[config.mk]
export PLATFORM = ihp-sg13g2
export DESIGN_NAME = tremolo_modulator
export DESIGN_NICKNAME = d
export VERILOG_FILES = /design/src/rtl/tremolo_modulator.sv
export SDC_FILE = /design/constraint.sdc
export NUM_CORES = 1
export LEC_CHECK = 0
export BUFFER_PORTS_ARGS = -buffer_cell sg13g2_buf_2
export CORE_ASPECT_RATIO = 2
export CORE_MARGIN = 20
export CORE_UTILIZATION = 30
export CTS_CLUSTER_SIZE = 4
export DETAILED_ROUTE_END_ITERATION = 6
export SETUP_SLACK_MARGIN = 0.4
export SLEW_MARGIN = 20
export SYNTH_ARGS = -nofsm -noshare
export SYNTH_HDL_FRONTEND = slang
export SYNTH_SLANG_ARGS = --single-unit
[constraint.sdc]
create_clock -name CLK -period 9.6 [get_ports CLK]
set_clock_uncertainty 0.2 [all_clocks]
set_input_delay 1.92 -clock CLK [delete_from_list [all_inputs] [get_ports CLK]]
set_output_delay 1.92 -clock CLK [all_outputs]
set_load 0.02 [all_outputs]
[src/rtl/tremolo_modulator.sv]
// tremolo_modulator: scales signed audio samples by a gain derived from a
// triangle LFO level and a slewed modulation depth.
//
// Handshake: there is no ready. sample_in is taken on every rising edge where
// sample_in_valid is 1. The result appears with a one-cycle sample_out_valid
// strobe exactly three edges after the accepting edge. Outputs come back in
// input order, and sample_out holds its value between strobes.
module tremolo_modulator #(
  parameter int DEPTH_MAX = 16
) (
  input  logic        CLK,
  input  logic        RESET_N,
  input  logic [15:0] lfo_val,
  input  logic [4:0]  depth,
  input  logic        enable,
  input  logic [15:0] sample_in,
  input  logic        sample_in_valid,
  output logic [15:0] sample_out,
  output logic        sample_out_valid,
  output logic [4:0]  depth_eff
);

  localparam logic [4:0] DEPTH_FULL = 5'(DEPTH_MAX);

  // Depth target after saturating out-of-range codes to full scale.
  logic [4:0] depth_tgt;

  // Stage 1: captured inputs plus the depth this sample is scaled with.
  logic        s1_valid;
  logic [15:0] s1_sample;
  logic        s1_enable;
  logic [15:0] s1_lfo;
  logic [4:0]  s1_depth;

  // Stage 2: gain ready for the multiplier.
  logic        s2_valid;
  logic [15:0] s2_sample;
  logic        s2_enable;
  logic [15:0] s2_gain;

  // Stage 3: full-precision product.
  logic               s3_valid;
  logic [15:0]        s3_sample;
  logic               s3_enable;
  logic signed [32:0] s3_product;

  // Gain arithmetic. The depth is at most 16, so the 21-bit product shifted
  // right by 4 never exceeds 0xFFFF and the subtraction cannot wrap.
  logic [15:0] lfo_inv;
  logic [20:0] scaled;

  // Saturate the requested depth and form the attenuation term.
  always_comb begin
    depth_tgt = (depth > DEPTH_FULL) ? DEPTH_FULL : depth;
    lfo_inv   = 16'hFFFF - s1_lfo;
    scaled    = 21'(lfo_inv) * 21'(s1_depth);
  end

  // Depth slew: one step toward the target per accepted sample only.
  always_ff @(posedge CLK or negedge RESET_N) begin
    if (!RESET_N) begin
      depth_eff <= 5'd0;
    end else if (sample_in_valid) begin
      if (depth_eff < depth_tgt) begin
        depth_eff <= depth_eff + 5'd1;
      end else if (depth_eff > depth_tgt) begin
        depth_eff <= depth_eff - 5'd1;
      end
    end
  end

  // Stage 1 capture; the depth snapshot is the value before this edge's step.
  always_ff @(posedge CLK or negedge RESET_N) begin
    if (!RESET_N) begin
      s1_valid  <= 1'b0;
      s1_sample <= 16'h0000;
      s1_enable <= 1'b0;
      s1_lfo    <= 16'h0000;
      s1_depth  <= 5'd0;
    end else begin
      s1_valid <= sample_in_valid;
      if (sample_in_valid) begin
        s1_sample <= sample_in;
        s1_enable <= enable;
        s1_lfo    <= lfo_val;
        s1_depth  <= depth_eff;
      end
    end
  end

  // Stage 2: register the gain 0xFFFF - ((0xFFFF - lfo) * depth >> 4).
  always_ff @(posedge CLK or negedge RESET_N) begin
    if (!RESET_N) begin
      s2_valid  <= 1'b0;
      s2_sample <= 16'h0000;
      s2_enable <= 1'b0;
      s2_gain   <= 16'h0000;
    end else begin
      s2_valid <= s1_valid;
      if (s1_valid) begin
        s2_sample <= s1_sample;
        s2_enable <= s1_enable;
        s2_gain   <= 16'hFFFF - 16'(scaled >> 4);
      end
    end
  end

  // Stage 3: signed sample times zero-extended (non-negative) gain.
  always_ff @(posedge CLK or negedge RESET_N) begin
    if (!RESET_N) begin
      s3_valid   <= 1'b0;
      s3_sample  <= 16'h0000;
      s3_enable  <= 1'b0;
      s3_product <= 33'sd0;
    end else begin
      s3_valid <= s2_valid;
      if (s2_valid) begin
        s3_sample  <= s2_sample;
        s3_enable  <= s2_enable;
        s3_product <= 33'($signed(s2_sample)) * 33'($signed({1'b0, s2_gain}));
      end
    end
  end

  // Output: arithmetic floor of product / 65536, or the raw sample in bypass.
  always_ff @(posedge CLK or negedge RESET_N) begin
    if (!RESET_N) begin
      sample_out       <= 16'h0000;
      sample_out_valid <= 1'b0;
    end else begin
      sample_out_valid <= s3_valid;
      if (s3_valid) begin
        sample_out <= s3_enable ? 16'(s3_product >>> 16) : s3_sample;
      end
    end
  end

endmodule

; After elaboration in Yosys (flattened, before gate mapping)
; Cells that the tools add are included.
[word_totals]
ff_bits = 145
word_cells = 31
out_inout_bits = 22
in_bits = 41
[classes]
magnitude_cmp = 3
addsub = 4
reduce_logical = 2
muxes = 4
mul = 2
[op_table]
columns = operator, n
row1 = $mul A16 B17 Y32, 1
row2 = $sub A16 B16 Y16 const A, 2
row3 = $mul A16 B5 Y20, 1
row4 = $mux W16, 1
row5 = $mux W5, 3
row6 = $add A5 B1 Y5 const B, 1
row7 = $gt A5 B5 Y1, 1
row8 = $gt A5 B5 Y1 const B, 1
row9 = $lt A5 B5 Y1, 1
row10 = $sub A5 B1 Y5 const B, 1
row11 = $reduce_and A2 Y1, 1
row12 = $reduce_bool A2 Y1, 1

; Longest topological paths before layout
; Gate-level depths: netlist (run 1).
[depth]
ltp_word = 5
mapped_depth = 34
mapped_depth_nobuf = 25

; Worst setup path before layout (run 1)
; No wires, ideal clock.
[synth_path]
path_type = register to register
start = reg s2_gain[4]
end = reg s3_product[29]
slack_ns = 5.681
t_arrival_ns = 3.601
setup_time_ns = 0.118
stages_incl_launch_ff = 34
n_path_buf = 8
t_required_ns = 9.282
period_less_slack_ns = 3.919
path_cell_list = dfrbpq_1 -> buf_8 -> buf_8 -> a22oi_1 -> o21ai_1 -> nand2_1 -> a21o_1 -> buf_1 -> or3_1 -> and3_1 -> or2_1 -> o21ai_1 -> buf_2 -> a21oi_1 -> a221oi_1 -> xor2_1 -> nand3_1 -> and3_1 -> a221oi_1 -> buf_4 -> nand2b_2 -> a221oi_1 -> or3_2 -> buf_8 -> nand3_1 -> buf_4 -> a22oi_1 -> o21ai_1 -> buf_4 -> a221oi_1 -> o21ai_1 -> o21ai_1 -> xor2_1 -> mux2_1
[synth_between]
elab_chain_len = 1
[synth_lines]
columns = element, line
row1 = from (decl), 39  ; logic [15:0] s2_gain;
row2 = from (signal assigned), 103  ; s2_gain <= 16'hFFFF - 16'(scaled >> 4);
row3 = $mul A16 B17 Y32, 120  ; s3_product <= 33'($signed(s2_sample)) * 33'($signed({1'b0, s2_gain}));
row4 = to (signal assigned), 120
row5 = to (decl), 45  ; logic signed [32:0] s3_product;
; Every way passes these cells.
; A chain may end at the register's enable or synchronous reset.

; Worst setup path after layout (run 1)
[layout_path]
start = reg s2_gain[2]
end = reg s3_product[29]
; The elaborated chain is that of the path after synthesis.

==> out/metrics.csv, run 1 <==
stage;metric;value;unit
status;outcome;finished with violations;
status;violations;fanout limit;
cts;holdBufCountCts;0;
drt;wl_metal2;40500;um
place;dpl-instance-area;34100;um^2
hold_path;hold_class;register to register;
grt;grt_max_degree;17;
cells_and_area;final_area;36300;um^2
cells_and_area;fill_cells;7822;
cts;cts_setup_buffers;0;
worst_setup_path;critPathLaunchType;register;
grt;grt_usage;6.19;%
worst_setup_path;crit_required;9.57;ns
worst_setup_path;endpoint_kind;register;
logic_synthesis;postSynthCellCount;2922;
grt;grt_overflow;0;
cts;path_clk_slew;0.02;ns
drt;drt_iter0_markers;1023;
cells_and_area;area_delta_synth_final;4.47;%
floorplanning;nWellTaps;0;
timing;finalHoldViolCount;0;
logic_synthesis;synth_top_area_share;18.2;%
logic_synthesis;ys.flop_type;dfrbpq_1;
timing;period_share;57.8;%
cells_and_area;seq_area;6320;um^2
logic_synthesis;synth_cell_types;33;
cts;cts_buffer_depth;3;
place;io_buffers;62;
drt;drc;0;
run;max_cap_viol_count;0;
logic_synthesis;synth_nets;2963;
cts;cts_root_buf;buf_16;
worst_setup_path;crit_path_frequent_cell;a221oi_1;
worst_setup_path;reg2reg_from;s2_gain[2];
drt;totalWireLength;70100;um
floorplanning;core;115000;um^2
logic_synthesis;postSynthRegisterBits;129;
floorplanning;die_w;281;um
grt;antenna_found_initial;0;
logic_synthesis;synth_area;34800;um^2
cells_and_area;final_core_util;31.7;%
timing;drv_fanout;1;
logic_synthesis;synth_area_leader_cell;dfrbpq_1;
drt;drt_first_pass_iters;5;
timing;tightest_slew;0.701;ns
floorplanning;io_pins;63;
drt;wl_metal4;5690;um
worst_setup_path;path_class;register to register;
logic_synthesis;ys_top_cells_by_area;dfrbpq_1 18%, xnor2_1 17%, nand2_1 9.3%;
worst_setup_path;worstPathMaxFanout;8;
place;dp.final_hpwl;59000;um
drt;route.vias.total;18500;
floorplanning;dieArea;146000;um^2
cts;cts_made_buffers;49;
logic_synthesis;synth.most_common_cell;nand2_1;
worst_setup_path;cp_slowest_cell;a221oi_1;
cts;clkSinkCount;129;
floorplanning;die_y;521;um
logic_synthesis;ys_warn_count;1;
place;routabilityCongestion;0.527;
drt;dr_wl_metal3;23900;um
worst_setup_path;critPathMaxStageDelay;0.57;ns
timing;min_period;5.54;ns
drt;ant_nets;0;
cells_and_area;multi_input_area;25500;um^2
worst_setup_path;cp.arrival;5.52;ns
cells_and_area;drive_above_1_share;4.20;%
logic_synthesis;ys_top_cells_by_count;444 x nand2_1, 418 x xnor2_1, 279 x o21ai_1;
drt;vias_per_cell;6.28;
drt;wl_per_cell;23.8;um
logic_synthesis;syn_area_per_cell;11.9;um^2
timing;setup_viol;0;
cells_and_area;diodes;0;
timing;slew_violations;0;
floorplanning;initial_core_util;30.4;%
grt;grt_pass1_vias;16800;
cts;clkLatencyLatePin;0.29;ns
worst_setup_path;crit_start;s2_gain[2];
hold_path;hold_start;sample_out[1];
grt;grt_first_pass_wirelength;109000;um
cts;cts_max_level;5;
cts;cts_resized;0;
timing;slew_headroom;72.0;%
timing;max_freq;180;MHz
cts;cts_tree;built;
floorplanning;rows;126;
logic_synthesis;ys_seq_area_share;18.2;%
timing;fin_hold_ws;0.0903;ns
timing;setup_tns;0;ns
timing;rsz0062_at_grt;no;
cells_and_area;final_nets;2991;
==> logic make-up (layout without fill, tap and decap cells) <==
kind of cell | after synthesis | in the layout | synth area share (%)
xor+xnor | 535 | 535 | 22.3
simple gates | 1208 | 1208 | 28.9
compound gates | 611 | 611 | 17.3
flops | 129 | 129 | 18.2
buf+inv | 350 | 377 | 8.63
mux | 89 | 89 | 4.64
==> metal layers <==
layer   part of all wire, %  global-route usage [%]
Metal2                   58                    17.5
Metal5               0.0086                       0
Metal3                   34                    7.75
Metal4                  8.1                   0.496
==> worst paths after layout <==
path | end | slack, ns | depth (start not counted)
setup reg to reg | s3_product[29] | 4.06 | 28
max in group asynchronous | s2_gain[1] | 6.57 | 5
min in group asynchronous | s1_lfo[15] | 1.66 | 1
hold / removal | sample_out[1] | 0.09 | 2
hold reg to reg | sample_out[1] | 0.09 | 2
setup / recovery | s3_product[29] | 4.06 | 28
==> through the flow <==
step / cells / setup slack [ns]
CTS: 2949 / 4.09
floorplan: 2922 / 5.68
global route: 2949 / 3.55
finish: 2949 / 4.06
global placement: 2899 / 4.18
detailed placement: 2899 / 4.07
==> state kept, by name, summed over array words and instances, names as in the netlist, 5 cells and up <==
name and flops:
s1_lfo 16, s1_sample 16, s2_gain 16, s2_sample 16, s3_product 16, s3_sample 16, sample_out 16, depth_eff 5
s1_depth 5
==> worst max-delay path: cells and delay by family, from the launching register on <==
kind | cells | cell delay (ns)
AOI/OAI and AO/OA | 14 | 2.90
buffers and inverters | 5 | 0.84
xor gates and xnor gates | 3 | 0.46
and+or+nand+nor | 5 | 0.67
muxes | 1 | 0.10
DFF | 1 | 0.25
==> layout by cell type (no fill, tap or decap), types with 12 or more instances in the layout <==
master    Yosys  layout
and3_1       17      17
or2_1        68      68
nand3b_1     12      12
nand2b_1     71      71
a21o_1       53      53
xor2_1      117     117
buf_1       166     177
o21ai_1     279     279
a21oi_1     184     184
inv_1        88      89
dfrbpq_1    129     129
nor2_1      242     242
buf_16        0      49
nor2b_1     122     122
nor3_1       30      30
nand2_1     444     444
mux2_1       89      89
nand4_1      39      39
buf_2        49      62
and2_1       80      80
nand3_1      42      42
xnor2_1     418     418
a22oi_1      60      60
a221oi_1     35      35
==> area by class of cell <==
type | instances | share of cell area (%)
clock buffers | 49 | 6.12
repair buffers | 239 | 5.08
multi-input cells | 2443 | 70.1
flip-flops and latches | 129 | 17.4
clock inverters | 1 | 0.0150
inverters | 88 | 1.32
Power of run 1 is not shown: default switching activity piles up to over one toggle a cycle in this logic, so the estimate is an artifact.
==> inputs of run 2 (changes only) <==
Clock period 9.6 ns to 4.67 ns, I/O delays scaled along.
==> out/metrics.csv, run 2 (synthesis results as in run 1) <==
stage;metric;value;unit
status;outcome;finished with violations;
status;violations;fanout limit;
timing;setup_tns;0;ns
grt;grt_overflow;0;
cells_and_area;layout_common_cells;424 x nand2_1, 418 x xnor2_1, 337 x buf_1;
drt;drt_first_pass_iters;5;
worst_setup_path;rrSetupSlack;0.23;ns
timing;max_freq;225;MHz
drt;vias_per_cell;6.07;
worst_setup_path;endpoint_kind;register;
timing;setup_viol;0;
cts;path_clk_slew;0.02;ns
worst_setup_path;crit_path_frequent_cell;o21ai_1;
cells_and_area;final_nets;3246;
cts;cts_max_level;5;
worst_setup_path;path_class;register to register;
floorplanning;die_w;281;um
cts;cts_buffer_depth;3;
hold_path;hold_start;sample_out[1];
drt;drt_iter0_markers;1343;
timing;period_share;95.1;%
place;dp.final_hpwl;61400;um
worst_setup_path;crit_required;4.64;ns
worst_setup_path;cp_slowest_cell;dfrbpq_2;
cts;clkSinkCount;129;
cts;cts_made_buffers;49;
grt;antenna_found_initial;0;
hold_path;hold_end;sample_out[1];
grt;grt_pass1_vias;17600;
cells_and_area;fin_cells;3204;
worst_setup_path;worstPathMaxFanout;7;
cts;cts_root_buf;buf_16;
worst_setup_path;critPathLaunchType;register;
worst_setup_path;reg2reg_from;s2_sample[4];
timing;tightest_slew;0.397;ns
drt;wl_metal4;7390;um
floorplanning;dieArea;146000;um^2
grt;grt_usage;6.50;%
worst_setup_path;cp.arrival;4.41;ns
cells_and_area;final_core_util;34.0;%
cts;holdBufCountCts;0;
worst_setup_path;r2r_end;s3_product[29];
place;io_buffers;62;
cts;cts_tree;built;
cells_and_area;fill_cells;7666;
drt;route.vias.total;19400;
grt;grt_first_pass_wirelength;114000;um
floorplanning;rows;126;
cells_and_area;diodes;0;
place;routabilityCongestion;0.574;
drt;drc;0;
floorplanning;nWellTaps;0;
drt;ant_nets;0;
hold_path;hold_path_depth;2;
grt;grt_max_degree;17;
cts;clkLatencyLatePin;0.29;ns
place;dp.cells;2999;
timing;finalHoldViolCount;0;
worst_setup_path;reg2reg_depth;32;
floorplanning;die_y;521;um
cells_and_area;mostFrequentLayoutCell;nand2_1;
hold_path;hold_class;register to register;
timing;drv_fanout;1;
run;max_cap_viol_count;0;
floorplanning;io_pins;63;
timing;rsz0062_at_grt;yes;
cells_and_area;area_delta_synth_final;12.1;%
timing;slew_headroom;84.2;%
cells_and_area;drive_above_1_share;8.93;%
drt;wl_metal2;43100;um
timing;min_period;4.44;ns
worst_setup_path;critPathMaxStageDelay;0.24;ns
drt;dr_wl_metal3;24200;um
floorplanning;initial_core_util;30.4;%
drt;totalWireLength;74700;um
floorplanning;core;115000;um^2
timing;slew_violations;0;
drt;routed.top_layer;Metal5;
drt;wl_per_cell;23.3;um
## run 2: worst max-delay path, delay by kind of cell (launching register included)
family	cells	cell delay, ns
AOI/OAI and AO/OA	10	1.37
xor gates and xnor gates	6	0.78
buffers and inverters	7	0.74
DFF	1	0.24
muxes	1	0.10
and+or+nand+nor	8	0.90
## run 2: cell type report
class                           count  area, um^2  area share, %
Clock buffer                       49        2220           5.70
Clock inverter                      1        5.44         0.0140
Multi-Input combinational cell   2443       25600           65.7
Inverter                           88         481           1.23
Sequential cell                   129        6370           16.3
Timing Repair Buffer              494        4300           11.0
## run 2: routing by layer
layer	up-vias	track usage [%]
Metal1	10200	-
Metal2	8387	18.6
Metal3	809	7.80
Metal4	2	0.712
Metal5	-	0
## run 2: what timing repair did
| action | CTS | global route |
|---|---|---|
| resized for setup | 95 | 52 |
| pin swaps | 88 | 101 |
| setup endpoints to repair | 11 | 15 |
| setup buffers | 94 | 61 |
| endpoints found under the hold margin | 0 | 0 |
## run 2: worst max-delay path by stage
stage,end,slack (ns),startpoint,depth (start not counted)
global placement,s3_product[29],0.03,s2_sample[2],28
CTS,s3_product[29],0.31,s2_gain[3],29
floorplan,s3_product[29],0.75,s2_gain[4],33
finish,s3_product[29],0.23,s2_sample[4],32
global route,s3_product[29],-0.09,s2_gain[2],30
detailed placement,s3_product[29],0.003,s2_gain[1],29
## run 2: per-stage QoR
step,hold slack [ns],worst slack [ns],cell area [um^2]
after global routing,0.110,-0.0928,39000
after global placement,0.0865,0.0256,35000
final,0.0901,0.227,39000
after detailed placement,0.0859,0.00319,35000
after CTS,0.0947,0.314,38400
after floorplan,-0.00893,0.751,34800
Power of run 2 is left out for the same reason.
==> inputs of run 3 (changes only) <==
Settings changed: REMOVE_ABC_BUFFERS set to 1.
==> out/metrics.csv, run 3 (synthesis results as in run 1) <==
stage;metric;value;unit
cells_and_area;drive_above_1_share;9.26;%
timing;slew_violations;0;
drt;drt_iter0_markers;1491;
cts;holdBufCountCts;0;
status;violations;fanout limit;
grt;grt_pass1_vias;17200;
cells_and_area;diodes;0;
place;dpl-instance-area;35000;um^2
worst_setup_path;crit_required;4.64;ns
cells_and_area;layout_common_cells;428 x nand2_1, 418 x xnor2_1, 346 x buf_1;
floorplanning;dieArea;146000;um^2
worst_setup_path;crit_path_frequent_cell;xnor2_1;
drt;ant_nets;0;
cts;clkSinkCount;129;
cells_and_area;area_delta_synth_final;12.9;%
cts;cts_tree;built;
timing;setup_viol;0;
cts;cts_max_level;5;
cells_and_area;final_nets;3271;
floorplanning;die_w;281;um
floorplanning;io_pins;63;
cts;path_clk_slew;0.02;ns
place;routabilityCongestion;0.506;
timing;tightest_slew;0.384;ns
cts;clkLatencyLatePin;0.29;ns
cells_and_area;multi_input_area;25600;um^2
timing;rsz0062_at_grt;yes;
run;max_cap_viol_count;0;
grt;grt_max_degree;17;
cts;cts_root_buf;buf_16;
timing;finalHoldViolCount;0;
timing;min_period;4.35;ns
grt;grt_overflow;0;
drt;wl_metal4;9070;um
floorplanning;initial_core_util;30.4;%
worst_setup_path;critPathMaxStageDelay;0.31;ns
worst_setup_path;cp.arrival;4.31;ns
timing;setup_tns;0;ns
grt;grt_first_pass_wirelength;117000;um
timing;slew_headroom;84.7;%
floorplanning;rows;126;
place;io_buffers;62;
cts;cts_made_buffers;49;
cells_and_area;seq_area;6360;um^2
cells_and_area;final_area;39200;um^2
timing;drv_fanout;1;
grt;antenna_found_initial;1;
floorplanning;nWellTaps;0;
cells_and_area;mostFrequentLayoutCell;nand2_1;
worst_setup_path;critPathLaunchType;register;
worst_setup_path;cp_slowest_cell;a221oi_1;
drt;route.vias.total;19900;
drt;drc;0;
drt;vias_per_cell;6.15;
worst_setup_path;path_class;register to register;
status;outcome;finished with violations;
drt;dr_wl_metal3;24100;um
hold_path;hold_class;register to register;
cts;cts_buffer_depth;3;
drt;drt_first_pass_iters;7;
worst_setup_path;endpoint_kind;register;
floorplanning;die_y;521;um
drt;totalWireLength;77500;um
cells_and_area;fill_cells;7705;
grt;grt_usage;6.74;%
drt;wl_metal2;44400;um
floorplanning;core;115000;um^2
place;dp.final_hpwl;63600;um
timing;max_freq;230;MHz
timing;period_share;93.1;%
worst_setup_path;worstPathMaxFanout;7;
drt;wl_per_cell;24.0;um
[run 3: repair_timing]
item | CTS | global route
resized for setup | 89 | 72
setup endpoints to repair | 9 | 15
setup buffers | 86 | 84
pin swaps | 104 | 141
[run 3: stage by stage]
step / cells / hold WS, ns / util (%) / setup slack (ns)
floorplan: 2660 / 0.0623 / - / 0.284
global placement: 3009 / 0.0773 / 30.6 / 0.129
detailed placement: 3009 / 0.0814 / 30.6 / 0.0690
CTS: 3145 / 0.0917 / 33.4 / 0.348
global route: 3229 / 0.0965 / 34.3 / 0.0330
finish: 3229 / 0.0843 / 34.3 / 0.323
[run 3: final cells by class]
class | instances | share of cell area (%)
inverters | 88 | 1.23
clock buffers | 49 | 5.66
repair buffers | 519 | 11.6
flip-flops and latches | 129 | 16.2
clock inverters | 1 | 0.0139
multi-input cells | 2443 | 65.2
[run 3: worst max-delay path: cells and delay by family (launching register included)]
family | cells | cell delay [ns]
AND/OR/NAND/NOR | 7 | 0.85
flip-flops | 1 | 0.21
AO/OA/AOI/OAI | 11 | 1.54
buffers and inverters | 5 | 0.58
XOR/XNOR | 6 | 0.73
multiplexers | 1 | 0.12
[run 3: routing by layer]
| layer | global-route usage, % | share of wire, % |
|---|---|---|
| Metal5 | 0 | 0.012 |
| Metal4 | 0.801 | 12 |
| Metal3 | 7.59 | 31 |
| Metal2 | 19.8 | 57 |
[run 3: worst paths after layout]
kind | cells after the start | slack (ns) | from | endpoint
worst max-delay path | 30 | 0.32 | s2_gain[2] | s3_product[27]
worst min-delay path | 2 | 0.08 | s1_sample[4] | s2_sample[4]
worst max register to register | 30 | 0.32 | s2_gain[2] | s3_product[27]
worst min register to register | 2 | 0.08 | s1_sample[4] | s2_sample[4]
max in group asynchronous | 5 | 2.60 | RESET_N | s2_sample[7]
min in group asynchronous | 1 | 0.70 | RESET_N | s1_lfo[14]
Power of run 3 is left out for the same reason.
